===== src/rtl/mem_pkg.sv =====
// rtl/mem_pkg.sv - shared state encodings and constants for the MEM-stage access unit
package mem_pkg;

    typedef enum logic [1:0] {
        S_IDLE = 2'd0,
        S_WAIT = 2'd1,
        S_DONE = 2'd2
    } state_e;

    localparam int unsigned DEFAULT_TIMEOUT = 255;
    localparam int          CNT_W           = 8;

endpackage


===== src/rtl/mem_access_unit_if.sv =====
// rtl/mem_access_unit_if.sv - req/ack data-memory bus between the access unit and memory
// Signals:
//   req   : memory request, held until ack
//   we    : 1 = write, 0 = read
//   addr  : word-aligned byte address
//   wdata : write data
//   ack   : single-cycle completion from memory
//   rdata : read data, valid with ack
interface mem_access_unit_if;
    logic        req;
    logic        we;
    logic [31:0] addr;
    logic [31:0] wdata;
    logic        ack;
    logic [31:0] rdata;

    modport master (output req, we, addr, wdata, input ack, rdata);
    modport slave  (input req, we, addr, wdata, output ack, rdata);
endinterface


===== src/rtl/mem_timeout_cnt.sv =====
// rtl/mem_timeout_cnt.sv - saturating watchdog counter for outstanding memory accesses
// Ports:
//   clk_i, rst_i : clock, synchronous active-high reset
//   clear_i      : zero the counter (wins over enable_i)
//   enable_i     : count one cycle
//   expired_o    : counter has reached TIMEOUT-1
module mem_timeout_cnt
    import mem_pkg::*;
#(
    parameter int unsigned TIMEOUT = DEFAULT_TIMEOUT
) (
    input  logic clk_i,
    input  logic rst_i,
    input  logic clear_i,
    input  logic enable_i,
    output logic expired_o
);

    localparam logic [CNT_W-1:0] LAST = CNT_W'(TIMEOUT - 1);

    logic [CNT_W-1:0] cnt_q, cnt_d;

    always_comb begin
        cnt_d = cnt_q;
        if (clear_i) begin
            cnt_d = '0;
        end else if (enable_i && (cnt_q != '1)) begin
            cnt_d = cnt_q + CNT_W'(1);
        end
    end

    always_ff @(posedge clk_i) begin
        if (rst_i) begin
            cnt_q <= '0;
        end else begin
            cnt_q <= cnt_d;
        end
    end

    // The counter holds k during the (k+1)-th WAIT cycle, so this fires on WAIT cycle TIMEOUT.
    assign expired_o = (cnt_q == LAST);

endmodule


===== src/rtl/mem_access_unit.sv =====
// rtl/mem_access_unit.sv - MEM-stage data-memory access unit with stall and watchdog
// Ports:
//   clk_i, rst_i          : clock, synchronous active-high reset
//   MemRead_i, MemWrite_i : load/store request from EX/MEM
//   addr_i, wdata_i       : byte address and store data from EX/MEM
//   stall_o               : freezes EX/MEM and upstream while an access is pending
//   rdata_o               : load data to MEM/WB, valid in DONE, held until next load
//   err_o                 : one-cycle pulse on misaligned access or timeout
//   mem                   : req/ack data-memory bus (master side)
module mem_access_unit
    import mem_pkg::*;
#(
    parameter int unsigned TIMEOUT = DEFAULT_TIMEOUT
) (
    input  logic                       clk_i,
    input  logic                       rst_i,
    input  logic                       MemRead_i,
    input  logic                       MemWrite_i,
    input  logic [31:0]                addr_i,
    input  logic [31:0]                wdata_i,
    output logic                       stall_o,
    output logic [31:0]                rdata_o,
    output logic                       err_o,
    mem_access_unit_if.master          mem
);

    state_e      state_q, state_d;
    logic        req_q, req_d;
    logic        we_q, we_d;
    logic [31:0] addr_q, addr_d;
    logic [31:0] wdata_q, wdata_d;
    logic [31:0] rdata_q, rdata_d;
    logic        err_q, err_d;

    logic access, misaligned;
    logic cnt_clr, cnt_en, cnt_expired;

    assign access     = MemRead_i | MemWrite_i;
    assign misaligned = access & (addr_i[1:0] != 2'b00);

    mem_timeout_cnt #(.TIMEOUT(TIMEOUT)) u_timeout (
        .clk_i     (clk_i),
        .rst_i     (rst_i),
        .clear_i   (cnt_clr),
        .enable_i  (cnt_en),
        .expired_o (cnt_expired)
    );

    always_comb begin
        state_d = state_q;
        req_d   = req_q;
        we_d    = we_q;
        addr_d  = addr_q;
        wdata_d = wdata_q;
        rdata_d = rdata_q;
        err_d   = 1'b0;
        cnt_clr = 1'b0;
        cnt_en  = 1'b0;

        case (state_q)
            S_IDLE: begin
                if (misaligned) begin
                    err_d   = 1'b1;
                    rdata_d = '0;
                end else if (access) begin
                    // Write wins when both controls are set.
                    req_d   = 1'b1;
                    we_d    = MemWrite_i;
                    addr_d  = {addr_i[31:2], 2'b00};
                    wdata_d = wdata_i;
                    cnt_clr = 1'b1;
                    state_d = S_WAIT;
                end
            end
            S_WAIT: begin
                if (mem.ack) begin
                    req_d = 1'b0;
                    if (!we_q) begin
                        rdata_d = mem.rdata;
                    end
                    state_d = S_DONE;
                end else if (cnt_expired) begin
                    req_d   = 1'b0;
                    err_d   = 1'b1;
                    rdata_d = '0;
                    state_d = S_DONE;
                end else begin
                    cnt_en = 1'b1;
                end
            end
            // DONE is the unstalled cycle in which the pipeline advances; the
            // controls still on the inputs belong to the finished access.
            S_DONE:  state_d = S_IDLE;
            default: state_d = S_IDLE;
        endcase
    end

    always_ff @(posedge clk_i) begin
        if (rst_i) begin
            state_q <= S_IDLE;
            req_q   <= 1'b0;
            we_q    <= 1'b0;
            addr_q  <= '0;
            wdata_q <= '0;
            rdata_q <= '0;
            err_q   <= 1'b0;
        end else begin
            state_q <= state_d;
            req_q   <= req_d;
            we_q    <= we_d;
            addr_q  <= addr_d;
            wdata_q <= wdata_d;
            rdata_q <= rdata_d;
            err_q   <= err_d;
        end
    end

    assign stall_o   = ((state_q == S_IDLE) & access & ~misaligned) | (state_q == S_WAIT);
    assign rdata_o   = rdata_q;
    assign err_o     = err_q;
    assign mem.req   = req_q;
    assign mem.we    = we_q;
    assign mem.addr  = addr_q;
    assign mem.wdata = wdata_q;

endmodule

===== src/flat_wrapper.sv =====
// flat-port wrapper written by rule: the top's interface ports become plain ports
module mem_access_unit_flat import mem_pkg::*;
#(
    parameter int unsigned TIMEOUT = DEFAULT_TIMEOUT
)
  (clk_i, rst_i, MemRead_i, MemWrite_i, addr_i, wdata_i, stall_o, rdata_o, err_o, mem_req, mem_we, mem_addr, mem_wdata, mem_ack, mem_rdata);
  mem_access_unit_if mem_i ();
  input  logic clk_i;
  input  logic rst_i;
  input  logic MemRead_i;
  input  logic MemWrite_i;
  input  logic [31:0] addr_i;
  input  logic [31:0] wdata_i;
  output logic stall_o;
  output logic [31:0] rdata_o;
  output logic err_o;
  output wire logic [$bits(mem_i.req)-1:0] mem_req;
  output wire logic [$bits(mem_i.we)-1:0] mem_we;
  output wire logic [$bits(mem_i.addr)-1:0] mem_addr;
  output wire logic [$bits(mem_i.wdata)-1:0] mem_wdata;
  input wire logic [$bits(mem_i.ack)-1:0] mem_ack;
  input wire logic [$bits(mem_i.rdata)-1:0] mem_rdata;
  assign mem_req = mem_i.req;
  assign mem_we = mem_i.we;
  assign mem_addr = mem_i.addr;
  assign mem_wdata = mem_i.wdata;
  assign mem_i.ack = mem_ack;
  assign mem_i.rdata = mem_rdata;
  mem_access_unit #(.TIMEOUT(TIMEOUT)) u_core (.clk_i(clk_i), .rst_i(rst_i), .MemRead_i(MemRead_i), .MemWrite_i(MemWrite_i), .addr_i(addr_i), .wdata_i(wdata_i), .stall_o(stall_o), .rdata_o(rdata_o), .err_o(err_o), .mem(mem_i));
endmodule

===== config.mk =====
export PLATFORM = ihp-sg13g2
export DESIGN_NAME = mem_access_unit_flat
export DESIGN_NICKNAME = d
export VERILOG_FILES = /design/src/rtl/mem_pkg.sv /design/src/rtl/mem_access_unit_if.sv /design/src/rtl/mem_timeout_cnt.sv /design/src/rtl/mem_access_unit.sv /design/src/flat_wrapper.sv
export SDC_FILE = /design/constraint.sdc
export NUM_CORES = 1
export LEC_CHECK = 0
export ABC_CLOCK_PERIOD_IN_PS = 1300
export BUFFER_PORTS_ARGS = -buffer_cell sg13g2_buf_2
export CORE_MARGIN = 22
export CORE_UTILIZATION = 30
export CTS_BUF_LIST = sg13g2_buf_8 sg13g2_buf_16
export DETAILED_ROUTE_END_ITERATION = 12
export GPL_ROUTABILITY_DRIVEN = 0
export PLACE_DENSITY = 0.67
export SLEW_MARGIN = 20
export SYNTH_ARGS = -nofsm -noshare
export SYNTH_HDL_FRONTEND = slang
export SYNTH_SLANG_ARGS = --single-unit

===== constraint.sdc =====
create_clock -name clk_i -period 1.3 [get_ports clk_i]
set_input_delay 0.065 -clock clk_i [delete_from_list [all_inputs] [get_ports clk_i]]
set_output_delay 0.065 -clock clk_i [all_outputs]
set_load 0.005 [all_outputs]

===== ihp-sg13g2_excerpts/config.mk =====
# From ihp-sg13g2/config.mk (excerpt)
# A value set with ?= is a default, which the design's own settings replace.
export DONT_USE_CELLS += \
sg13g2_lgcp_1 \
sg13g2_sighold \
sg13g2_slgcp_1 \
sg13g2_dfrbp_2
export IO_PLACER_V ?= Metal2
export IO_PLACER_H ?= Metal3
export MIN_ROUTING_LAYER    ?= Metal2
export MAX_ROUTING_LAYER    ?= Metal5

===== ihp-sg13g2_excerpts/tech.lef =====
# From ihp-sg13g2/lef/sg13g2_tech.lef (excerpt)
LAYER Metal2
  TYPE ROUTING ;
  DIRECTION VERTICAL ;
  PITCH 0.48 ;
  WIDTH 0.20 ;
END Metal2
LAYER Metal3
  TYPE ROUTING ;
  DIRECTION HORIZONTAL ;
  PITCH 0.42 ;
  WIDTH 0.20 ;
END Metal3
LAYER Metal4
  TYPE ROUTING ;
  DIRECTION VERTICAL ;
  PITCH 0.48 ;
  WIDTH 0.20 ;
END Metal4
LAYER Metal5
  TYPE ROUTING ;
  DIRECTION HORIZONTAL ;
  PITCH 0.42 ;
  WIDTH 0.20 ;
END Metal5
# From ihp-sg13g2/lef/sg13g2_stdcell.lef (excerpt)
SITE CoreSite
  CLASS CORE ;
  SIZE 0.48 BY 3.78 ;
END CoreSite

===== ihp-sg13g2_excerpts/setRC.tcl =====
# From ihp-sg13g2/setRC.tcl (excerpt)
# Resistance in kohm and capacitance in pF, per um of wire. Final timing uses extracted values instead.
set_layer_rc -layer Metal2 -resistance 2.53519E-03 -capacitance 1.69121E-04
set_layer_rc -layer Metal3 -resistance 1.54329E-03 -capacitance 1.82832E-04
set_layer_rc -layer Metal4 -resistance 6.31424E-04 -capacitance 1.66454E-04
set_layer_rc -layer Metal5 -resistance 6.84051E-04 -capacitance 8.57431E-05
set_wire_rc -signal -resistance 2.07259E-03 -capacitance 1.73072E-04
set_wire_rc -clock -resistance 2.48603E-03 -capacitance 1.44812E-04

===== ihp-sg13g2_excerpts/cells.lib =====
/* Parts of the Liberty data used for synthesis and timing (excerpt, values as in the source).
   Cells: for some kinds of gate, the type with the most total area after synthesis (run 1). Some
   cells of the worst setup path after synthesis (run 1) are included. Delay tables are given for
   some arcs of that path. Where several tables fit an arc's edges, the slowest sets its delay;
   tables that set no delay on this path are left out. Further tables are examples, with their first
   few index points only. Everything else is left out. */
/* ihp-sg13g2/lib/sg13g2_stdcell_typ_1p20V_25C.lib */
library (sg13g2_stdcell_typ_1p20V_25C) {
  delay_model : table_lookup;
  capacitive_load_unit (1,pf);
  leakage_power_unit : "1pW";
  time_unit : "1ns";
  voltage_unit : "1V";
  nom_temperature : 25;
  nom_voltage : 1.2;
  operating_conditions (sg13g2_stdcell_typ_1p20V_25C) {
    process : 1;
    temperature : 25;
    voltage : 1.2;
  }
  power_lut_template (POWER_7x7ds1) {
    variable_1 : input_transition_time;
    variable_2 : total_output_net_capacitance;
  }
  lu_table_template (TIMING_DELAY_7x7ds1) {
    variable_1 : input_net_transition;
    variable_2 : total_output_net_capacitance;
  }
  power_lut_template (passive_POWER_7x1ds1) {
    variable_1 : input_transition_time;
  }
  cell (sg13g2_a21oi_1) {
    area : 9.072;
    cell_leakage_power : 114.477;
    pin (Y) {
      direction : "output";
      function : "!((A1*A2)+B1)";
    }
    pin (A1) {
      direction : "input";
      capacitance : 0.00301392;
    }
    pin (A2) {
      direction : "input";
      capacitance : 0.00304949;
    }
    pin (B1) {
      direction : "input";
      capacitance : 0.00287829;
    }
  }
  cell (sg13g2_a221oi_1) {
    area : 14.5152;
    pin (Y) {
      direction : "output";
      function : "!((A1*A2)+(B1*B2)+C1)";
      timing () {
        related_pin : "A2";
        timing_sense : negative_unate;
        timing_type : combinational;
        when : "(A1 * B1 * !B2 * !C1)";
        cell_rise (TIMING_DELAY_7x7ds1) {
          index_1 ("0.0186, 0.0966, 0.174, 0.3294, 0.6408, 1.263, 2.5074");
          index_2 ("0.001, 0.0234, 0.039, 0.0648, 0.108, 0.18, 0.3");
          values ( \
            "0.118621, 0.318279, 0.455509, 0.682144, 1.06126, 1.69295, 2.74547", \
            "0.148888, 0.349803, 0.48724, 0.714417, 1.09371, 1.72585, 2.77782", \
            "0.16945, 0.373222, 0.510878, 0.738071, 1.11769, 1.74922, 2.80309", \
            "0.200227, 0.415539, 0.554807, 0.782205, 1.16219, 1.79458, 2.84683", \
            "0.241427, 0.486626, 0.633852, 0.867223, 1.24912, 1.88153, 2.93511", \
            "0.2868, 0.592015, 0.759565, 1.01333, 1.41199, 2.05194, 3.10514", \
            "0.339234, 0.742133, 0.949066, 1.24206, 1.68704, 2.36914, 3.44898" \
          );
        }
      }
    }
    pin (A1) {
      direction : "input";
      capacitance : 0.00296655;
    }
    pin (A2) {
      direction : "input";
      capacitance : 0.00300247;
    }
    pin (B1) {
      direction : "input";
      capacitance : 0.00292453;
    }
    pin (B2) {
      direction : "input";
      capacitance : 0.00302059;
    }
    pin (C1) {
      direction : "input";
      capacitance : 0.0028559;
    }
  }
  cell (sg13g2_buf_8) {
    area : 23.5872;
    pin (X) {
      direction : "output";
      function : "A";
      timing () {
        related_pin : "A";
        timing_sense : positive_unate;
        timing_type : combinational;
        cell_rise (TIMING_DELAY_7x7ds1) {
          index_1 ("0.0186, 0.0966, 0.174, 0.3294, 0.6408, 1.263, 2.5074");
          index_2 ("0.001, 0.1872, 0.312, 0.5184, 0.864, 1.44, 2.4");
          values ( \
            "0.0558704, 0.128711, 0.172578, 0.244419, 0.365035, 0.565099, 0.898737", \
            "0.0936785, 0.167695, 0.211413, 0.283443, 0.403843, 0.604508, 0.938082", \
            "0.118276, 0.194256, 0.23788, 0.309986, 0.430223, 0.630608, 0.964049", \
            "0.153844, 0.234287, 0.277558, 0.348997, 0.468887, 0.668695, 1.00243", \
            "0.202884, 0.292883, 0.335451, 0.406911, 0.526009, 0.725633, 1.05896", \
            "0.269509, 0.377137, 0.419155, 0.489546, 0.608051, 0.806617, 1.13888", \
            "0.359444, 0.487487, 0.536873, 0.606497, 0.725066, 0.923544, 1.25452" \
          );
        }
      }
    }
    pin (A) {
      direction : "input";
      capacitance : 0.00856578;
    }
  }
  cell (sg13g2_dfrbpq_1) {
    area : 48.9888;
    cell_leakage_power : 510.516;
    pin (Q) {
      direction : "output";
      function : "IQ";
    }
    pin (CLK) {
      direction : "input";
      capacitance : 0.00276968;
      internal_power () {
        rise_power (passive_POWER_7x1ds1) {
          index_1 ("0.0186, 0.0966, 0.174");
          values ( \
            "0.0110468, 0.0106605, 0.0106869" \
          );
        }
      }
    }
    pin (D) {
      direction : "input";
      capacitance : 0.00141962;
    }
    pin (RESET_B) {
      direction : "input";
      capacitance : 0.00508666;
    }
    ff (IQ,IQN) {
      clear : "RESET_B'";
      clocked_on : "CLK";
      next_state : "D";
    }
  }
  cell (sg13g2_mux2_1) {
    area : 18.144;
    cell_leakage_power : 246.339;
    pin (X) {
      direction : "output";
      function : "(!S*A0)+(S*A1)";
      timing () {
        related_pin : "S";
        timing_sense : negative_unate;
        timing_type : combinational;
        when : "(A0 * !A1)";
        cell_fall (TIMING_DELAY_7x7ds1) {
          index_1 ("0.0186, 0.0966, 0.174, 0.3294, 0.6408, 1.263, 2.5074");
          index_2 ("0.001, 0.0234, 0.039, 0.0648, 0.108, 0.18, 0.3");
          values ( \
            "0.138607, 0.204684, 0.240811, 0.299048, 0.395457, 0.555442, 0.821987", \
            "0.171992, 0.237997, 0.274246, 0.332492, 0.428918, 0.58914, 0.855724", \
            "0.193266, 0.259153, 0.295551, 0.353757, 0.450214, 0.610351, 0.876965", \
            "0.223782, 0.289763, 0.326061, 0.384371, 0.480781, 0.640974, 0.90745", \
            "0.268417, 0.334422, 0.370815, 0.429111, 0.525507, 0.685743, 0.952196", \
            "0.330238, 0.396961, 0.433315, 0.491585, 0.588106, 0.748273, 1.01484", \
            "0.412935, 0.481315, 0.517845, 0.576458, 0.672935, 0.833431, 1.0999" \
          );
        }
      }
    }
    pin (A0) {
      direction : "input";
      capacitance : 0.00278055;
    }
    pin (A1) {
      direction : "input";
      capacitance : 0.00288461;
    }
    pin (S) {
      direction : "input";
      capacitance : 0.00505031;
    }
  }
  cell (sg13g2_nand2_1) {
    area : 7.2576;
    cell_leakage_power : 81.2456;
    pin (Y) {
      direction : "output";
      function : "!(A*B)";
      internal_power () {
        related_pin : "B";
        rise_power (POWER_7x7ds1) {
          index_1 ("0.0186, 0.0966, 0.174");
          index_2 ("0.001, 0.0234, 0.039");
          values ( \
            "0.00191815, 0.00206323, 0.00203896", \
            "0.00176814, 0.00192937, 0.00193448", \
            "0.00188254, 0.00186873, 0.00190522" \
          );
        }
      }
    }
    pin (A) {
      direction : "input";
      capacitance : 0.00288593;
    }
    pin (B) {
      direction : "input";
      capacitance : 0.00297812;
    }
  }
}

* The excerpt's cells in the synthesized netlist (run 1)
** Cells by type
- dfrbpq_1 :: count 107, area of all instances 5241.8 µm²
- nand2_1 :: count 132, area of all instances 958.0 µm²
- a21oi_1 :: count 71, area of all instances 644.1 µm²
- mux2_1 :: count 35, area of all instances 635.0 µm²
- a221oi_1 :: count 2, area of all instances 29.0 µm²
- buf_8 :: count 1, area of all instances 23.6 µm²
- types not in the excerpt (23) :: count 159, area of all instances 1486.0 µm²
- total :: count 507, area of all instances 9017.5 µm²

* Worst setup path after synthesis (run 1), arc by arc
No wires, ideal clock.
** Start of the path
- Path kind :: register to register
- Clock arrival at the launching flip-flop :: 0.0000 ns
** Arcs
- dfrbpq_1 :: pins CLK->Q, edge in and out rise->rise, input slew 0.0000 ns, load capacitance 0.0142 pF, cell delay 0.1858 ns, arrival at the output 0.1858 ns
- and4_1 :: pins B->X, edge in and out rise->rise, input slew 0.0679 ns, load capacitance 0.0092 pF, cell delay 0.1766 ns, arrival at the output 0.3624 ns
- nand3b_1 :: pins C->Y, edge in and out rise->fall, input slew 0.0627 ns, load capacitance 0.0120 pF, cell delay 0.1425 ns, arrival at the output 0.5049 ns
- a221oi_1 :: pins A2->Y, edge in and out fall->rise, input slew 0.1255 ns, load capacitance 0.0087 pF, cell delay 0.2261 ns, arrival at the output 0.7310 ns
- buf_8 :: pins A->X, edge in and out rise->rise, input slew 0.1792 ns, load capacitance 0.0622 pF, cell delay 0.1445 ns, arrival at the output 0.8755 ns
- buf_16 :: pins A->X, edge in and out rise->rise, input slew 0.0501 ns, load capacitance 0.0510 pF, cell delay 0.0812 ns, arrival at the output 0.9566 ns
- mux2_1 :: pins S->X, edge in and out rise->fall, input slew 0.0280 ns, load capacitance 0.0014 pF, cell delay 0.1439 ns, arrival at the output 1.1005 ns
** End of the path
- Arrival :: 1.1005 ns
- Required time :: 1.1783 ns
- Setup slack :: 0.0778 ns

==> impl_metrics.yaml, run 1 <==
global_routing:
  grt_overflow: 0
  grt_max_degree: 17
  grtUsagemetal2: 0.1431
  use_metal3: 0.1168
  globalRoutemetal4Util: 0
  grt_pass1_wl_um: 33930
  grt.total_usage: 0.06440
  antenna_found_initial: 0
  busiest_layer: "Metal2"
  grt_pass1_vias: 4903
job:
  maxCapViolCount: 0
logic_synthesis:
  synth_xor_area_frac: 0
  synthDominantCellAreaShare: 0.5813
  netlist_instances: 507
  synth_compound_area_frac: 0.07988
  synth-seq-area-share: 0.5813
  ys.flop_type: "dfrbpq_1"
  yosysWarningCount: 1
  synth.area.mux_share: 0.07042
  synth_comb_area_leader: "simple AND/OR/NAND/NOR gates"
  yosysTopAreaCell: "dfrbpq_1"
  synth-simple-area-share: 0.2139
  synth_area_mm2: 0.009018
  ys_ff_latch: 107
  synthTopCellsByArea: "dfrbpq_1, nand2_1, a21oi_1, mux2_1, nor2b_1"
  syn_avg_cell_area_um2: 17.79
  synth_cell_types: 29
  synth_common_cells: "nand2_1, dfrbpq_1, a21oi_1, buf_1, mux2_1"
  post-synth-top-count-cell: "nand2_1"
sta:
  fin_crit_sh: 0.9841
  rsz0062_at_grt: "true"
  fin_hold_ws_ns: 0.02347
  period_minus_slack_ns: 1.279
  max_slew.worst_pin.slew_ns: 0.2516
  setup_violations: 0
  relSlewSlack: 0.8996
  drv_fanout: 1
  fmax_ghz: 0.7817
  fin_tns_setup_ns: 0
  hold_viol_final: 0
  slew_violations: 0
  clock_skew_ns: 0.004407
setup_path:
  crit_chain: "and4_1, nand3b_1, a221oi_1, buf_2, buf_8, buf_16, mux2_1"
  critPathKind: "flip-flop to flip-flop"
  critical_path.top_delay_family: "simple AND/OR/NAND/NOR gates"
  crit_fanout: 8
  worst_ep_arrival_time_ns: 1.46
  worst_setup_path_start_kind: "flip-flop"
  slowest_delay_ns: 0.20
  critPathBufInv: 3
  worstPathRequired_ns: 1.48
  crit_path_end_kind: "flip-flop"
  crit_slowest_cell: "and4_1"
final_layout:
  area_growth_pct: 54.43
  layout-drive-gt1-share: 0.2550
  regArea_mm2: 0.005245
  antenna_cells: 0
  final_cells: 941
  multi_input_area_mm2: 0.003295
  nets: 1039
  fill_cells: 1698
route:
  drt-total-wl_um: 22660
  drt-initial-drc-count: 137
  ant_nets: 0
  vias: 4526
  first_pass_iters: 4
  routed_via_density: 4.810
  avgRoutedWirePerCell_um: 24.08
  drc: 0
pwr:
  p_leak_uw: 1.076
  p_per_area_mw_per_mm2: 583.9
  ir_worst_vdd_mv: 8.006
clock_tree:
  cts.sink_count: 107
  path_clk_slew_ns: 0.03
  cts_tree: "built"
  cts-htree-levels: 4
  cts_root_buffer: "buf_8"
  numCtsBuffers: 17
  cts.path.max_buffers: 2
  clk_latency_ns: 0.30
die:
  start_util: 0.3059
  die_x_um: 217.4
  taps: 0
  die_h_um: 217.4
  io_pins: 201
  dieArea_mm2: 0.04725
  core_area_mm2: 0.02947
  rows: 45
placement:
  place_hpwl_um: 17430
  placedCellCount: 839
  io_buffer_count: 198
run_status:
  violations: "fanout limit"
  status: "complete, but fails checks"
hold_path:
  worstHoldPathType: "primary input to flip-flop"
## path summary, 6_finish.rpt
check	end	from	cells past startpoint	slack [ns]
worst max-delay path	u_core.rdata_o[20]	u_core.u_timeout.cnt_q[4]	7	0.02
worst min-delay path	u_core.rdata_o[22]	mem_rdata[22]	3	0.02
worst max register to register	u_core.rdata_o[20]	u_core.u_timeout.cnt_q[4]	7	0.02
worst min register to register	u_core.u_timeout.cnt_q[7]	u_core.u_timeout.cnt_q[7]	2	0.29
## flip-flops by register name, indices dropped and copies added (netlist names)
name,cells
u_core.mem.wdata,32
u_core.rdata_o,32
u_core.mem.addr,30
u_core.u_timeout.cnt_q,8
u_core.state_q,2
u_core.err_o,1
u_core.mem.req,1
u_core.mem.we,1
## power by group
group / internal (uW) / switching, uW
Clock: 1850 / 948
Sequential: 4580 / 31.8
Combinational: 424 / 293
Total: 6860 / 1270
## cell families after synthesis
group	Yosys count
simple gates	235
mux	35
buf+inv	50
other cells	2
flops	107
compound gates	78
## layout make-up
cell class                 count  share of cell area
sequential                   107              0.3767
inverter                      10            0.003909
tie                          109             0.05681
timing repair buffer         345              0.2702
multi-input combinational    348              0.2366
clock inverter                 5            0.001954
clock buffer                  17             0.05381
## metrics by stage
stage               power [uW]  instance area (um2)  utilization  setup WS [ns]
finish                    8131                13930       0.4725        0.02067
global route              8408                13930       0.4725       -0.05129
CTS                       8174                13700       0.4649       0.001306
detailed placement        5197                11820       0.4009      -0.007875
global placement          5189                11820       0.4009        0.02910
floorplan                 4943                 9794            -        0.07777
## layer usage
layer   vias to the layer above  wire [um]
Metal5                        -          0
Metal1                     2495          -
Metal4                        0        111
Metal3                       28      11210
Metal2                     2003      11340
## placed cells by master (no fill, tap or decap), types with 3 or more instances in the layout
master,synthesis,final
buf_2,1,207
nand2_1,132,132
tiehi,1,107
dfrbpq_1,107,105
dlygate4sd3_1,0,74
a21oi_1,71,71
buf_1,35,52
mux2_1,35,35
nor2b_1,33,33
and2_1,32,32
buf_16,3,18
inv_1,10,15
nor3_1,10,10
nor2_1,8,8
buf_8,1,8
nand3_1,4,4
o21ai_1,4,4
or4_1,3,3
buf_4,0,3
## timing repair
action / 4_1_cts / 5_1_grt
setup endpoints to repair: 20 / 49
setup buffers: 0 / 6
pin swaps: 2 / 4
gates resized for setup: 1 / 6
hold endpoints to repair: 68 / 6
hold buffers: 68 / 6
## worst register-to-register path, delay by kind of cell (launching register included)
kind	cells	stage delay, ns
compound gates	1	0.18
buf+inv	3	0.32
flops	1	0.19
mux	1	0.15
simple gates	2	0.32
Note: power is estimated with default switching activity, not from simulation.
==> run 2, diff against run 1 <==
- CORE_ASPECT_RATIO: not set -> 0.5
==> run 2 against run 1 <==
Compared with the run above: the flow still finishes with violations (fanout limit); wire length grew 0.25%; core utilization shrank 1.4 points; die area grew 2.0%; non-clock buffer count shrank 18; sequential share of layout area grew 0.91 points; count of clock-buffer cells in the layout is the same; clock power is essentially flat; register-to-register slack gained 0.04 ns; clock skew is essentially flat; worst hold slack gained 0.0023 ns; sequential power is essentially flat; total power shrank 0.67%; largest cell class unchanged.
==> impl_metrics.yaml, run 2 (synthesis results as in run 1) <==
pwr:
  p_int_uw: 6813
  p_per_area_mw_per_mm2: 594.5
  combPwrFrac: 0.082
  p_sw_uw: 1263
  p_total_uw: 8077
  ir_worst_vdd_mv: 8.650
  p_leak_uw: 1.092
  swShare: 0.1563
  clkPwrFrac: 0.347
  pwr-share-seq: 0.571
sta:
  max_slew.worst_pin.slew_ns: 0.2493
  rsz0062_at_grt: "true"
  hold_viol_final: 0
  timing.final.ws_setup_ns: 0.05659
  slew_violations: 0
  clock_skew_ns: 0.004521
  drv_fanout: 1
  fin_crit_sh: 0.9565
  setup_violations: 0
  fin_hold_ws_ns: 0.02573
  period_minus_slack_ns: 1.243
  fmax_ghz: 0.8042
  relSlewSlack: 0.9006
global_routing:
  grt.total_usage: 0.06332
  antenna_found_initial: 0
  grt_pass1_wl_um: 34860
  grt_pass1_vias: 4685
  grt_max_degree: 17
  grt_overflow: 0
run_status:
  status: "complete, but fails checks"
  violations: "fanout limit"
die:
  start_util: 0.3045
  dieArea_mm2: 0.04818
  die_h_um: 166.6
  rows: 32
  die_x_um: 289.2
  io_pins: 201
  taps: 0
  core_area_mm2: 0.02961
route:
  drt-initial-drc-count: 145
  metal2_length_um: 15230
  routed_via_density: 4.959
  vias: 4577
  wl_metal3_um: 6592
  avgRoutedWirePerCell_um: 24.61
  drc: 0
  first_pass_iters: 4
  drt-total-wl_um: 22720
  ant_nets: 0
  wl_metal4_um: 891
final_layout:
  final_cells: 923
  layout_common_cells: "buf_2, nand2_1, dfrbpq_1, tiehi, a21oi_1"
  antenna_cells: 0
  layout_commonest_cell: "buf_2"
  nets: 1021
  final_design_area_no_fill_mm2: 0.01359
  area_growth_pct: 50.66
  layout-drive-gt1-share: 0.2481
setup_path:
  worst_setup_path_start_kind: "flip-flop"
  critPathKind: "flip-flop to flip-flop"
  r2r_cells: 6
  r2r_slack_ns: 0.06
  worstSetupStartpoint: "u_core.u_timeout.cnt_q[4]"
  worstPathRequired_ns: 1.48
  crit_fanout: 7
  timing.rr.end: "u_core.rdata_o[8]"
  r2r_start: "u_core.u_timeout.cnt_q[4]"
  worst_ep_arrival_time_ns: 1.42
  crit_path_end_kind: "flip-flop"
clock_tree:
  cts_root_buffer: "buf_8"
  path_clk_slew_ns: 0.03
  numCtsBuffers: 17
  cts_tree: "built"
  cts-htree-levels: 4
  cts.sink_count: 107
  clk_latency_ns: 0.30
  cts.path.max_buffers: 2
placement:
  io_buffer_count: 198
  post-place-ws_ns: -0.05671
  placedCellCount: 834
  place_hpwl_um: 18040
  dpl_cell_area_mm2: 0.01171
hold_path:
  min_path_cells: 3
  hp-start: "mem_rdata[10]"
  whs_endpoint: "u_core.rdata_o[10]"
  worstHoldPathType: "primary input to flip-flop"
job:
  maxCapViolCount: 0
==> run 2: cell count changes in the layout (fill, tap and decap cells not counted), sizes merged <==
| cell | previous run | this run |
|---|---|---|
| buf | 288 | 279 |
| dlygate4sd3 | 74 | 65 |
==> run 2: layer usage <==
metal	vias to the layer above	part of all wire	GRT usage
Metal4	0	0.039	0.004039
Metal2	2009	0.67	0.1966
Metal1	2459	-	-
Metal3	109	0.29	0.06843
Metal5	-	0	0
==> run 2: how the worst max path moves through the flow <==
stage | to | slack [ns] | cells after the start
2_1_floorplan | u_core.rdata_o[10] | 0.08 | 6
3_3_place_gp | u_core.rdata_o[19] | -0.02 | 6
3_5_place_dp | u_core.rdata_o[21] | -0.06 | 6
4_1_cts | u_core.rdata_o[8] | 0.01 | 6
5_1_grt | u_core.rdata_o[8] | -0.02 | 6
6_report | u_core.rdata_o[8] | 0.06 | 6
==> run 2: repair_timing <==
action	CTS	global route
hold endpoints to repair	63	2
gates resized for setup	1	2
setup buffers	2	0
hold buffers	63	2
pin swaps	3	0
setup endpoints to repair	28	16
==> run 2: cell type report <==
type / instances / area (um2)
clock buffers: 17 / 749.3
clock inverters: 5 / 27.22
fillers: 1761 / 16020
inverters: 10 / 54.43
multi-input cells: 348 / 3284
flip-flops and latches: 107 / 5242
tie cells: 109 / 791.1
repair buffers: 327 / 3438
==> run 2: worst max-delay path, stage by stage, from the launching register on <==
cell and delay, ns:
dfrbpq_1 0.20, and4_1 0.16, nand3b_1 0.11, a221oi_1 0.24, buf_8 0.15, buf_4 0.11, mux2_1 0.16
==> run 2: power by group through the flow <==
stage	Clock, uW	Sequential [uW]	Combinational [uW]
global placement	0	4650	519
floorplan	0	4650	295
global route	2990	4620	731
detailed placement	0	4650	526
finish	2800	4610	665
CTS	2870	4610	652
==> run 2: stage by stage <==
| stage | TNS (ns) | utilization |
|---|---|---|
| 2_1_floorplan | 0 | - |
| 3_3_place_gp | -0.1387 | 0.3955 |
| 3_5_place_dp | -0.6160 | 0.3955 |
| 4_1_cts | 0 | 0.4572 |
| 5_1_grt | -0.1337 | 0.4588 |
| 6_report | 0 | 0.4588 |
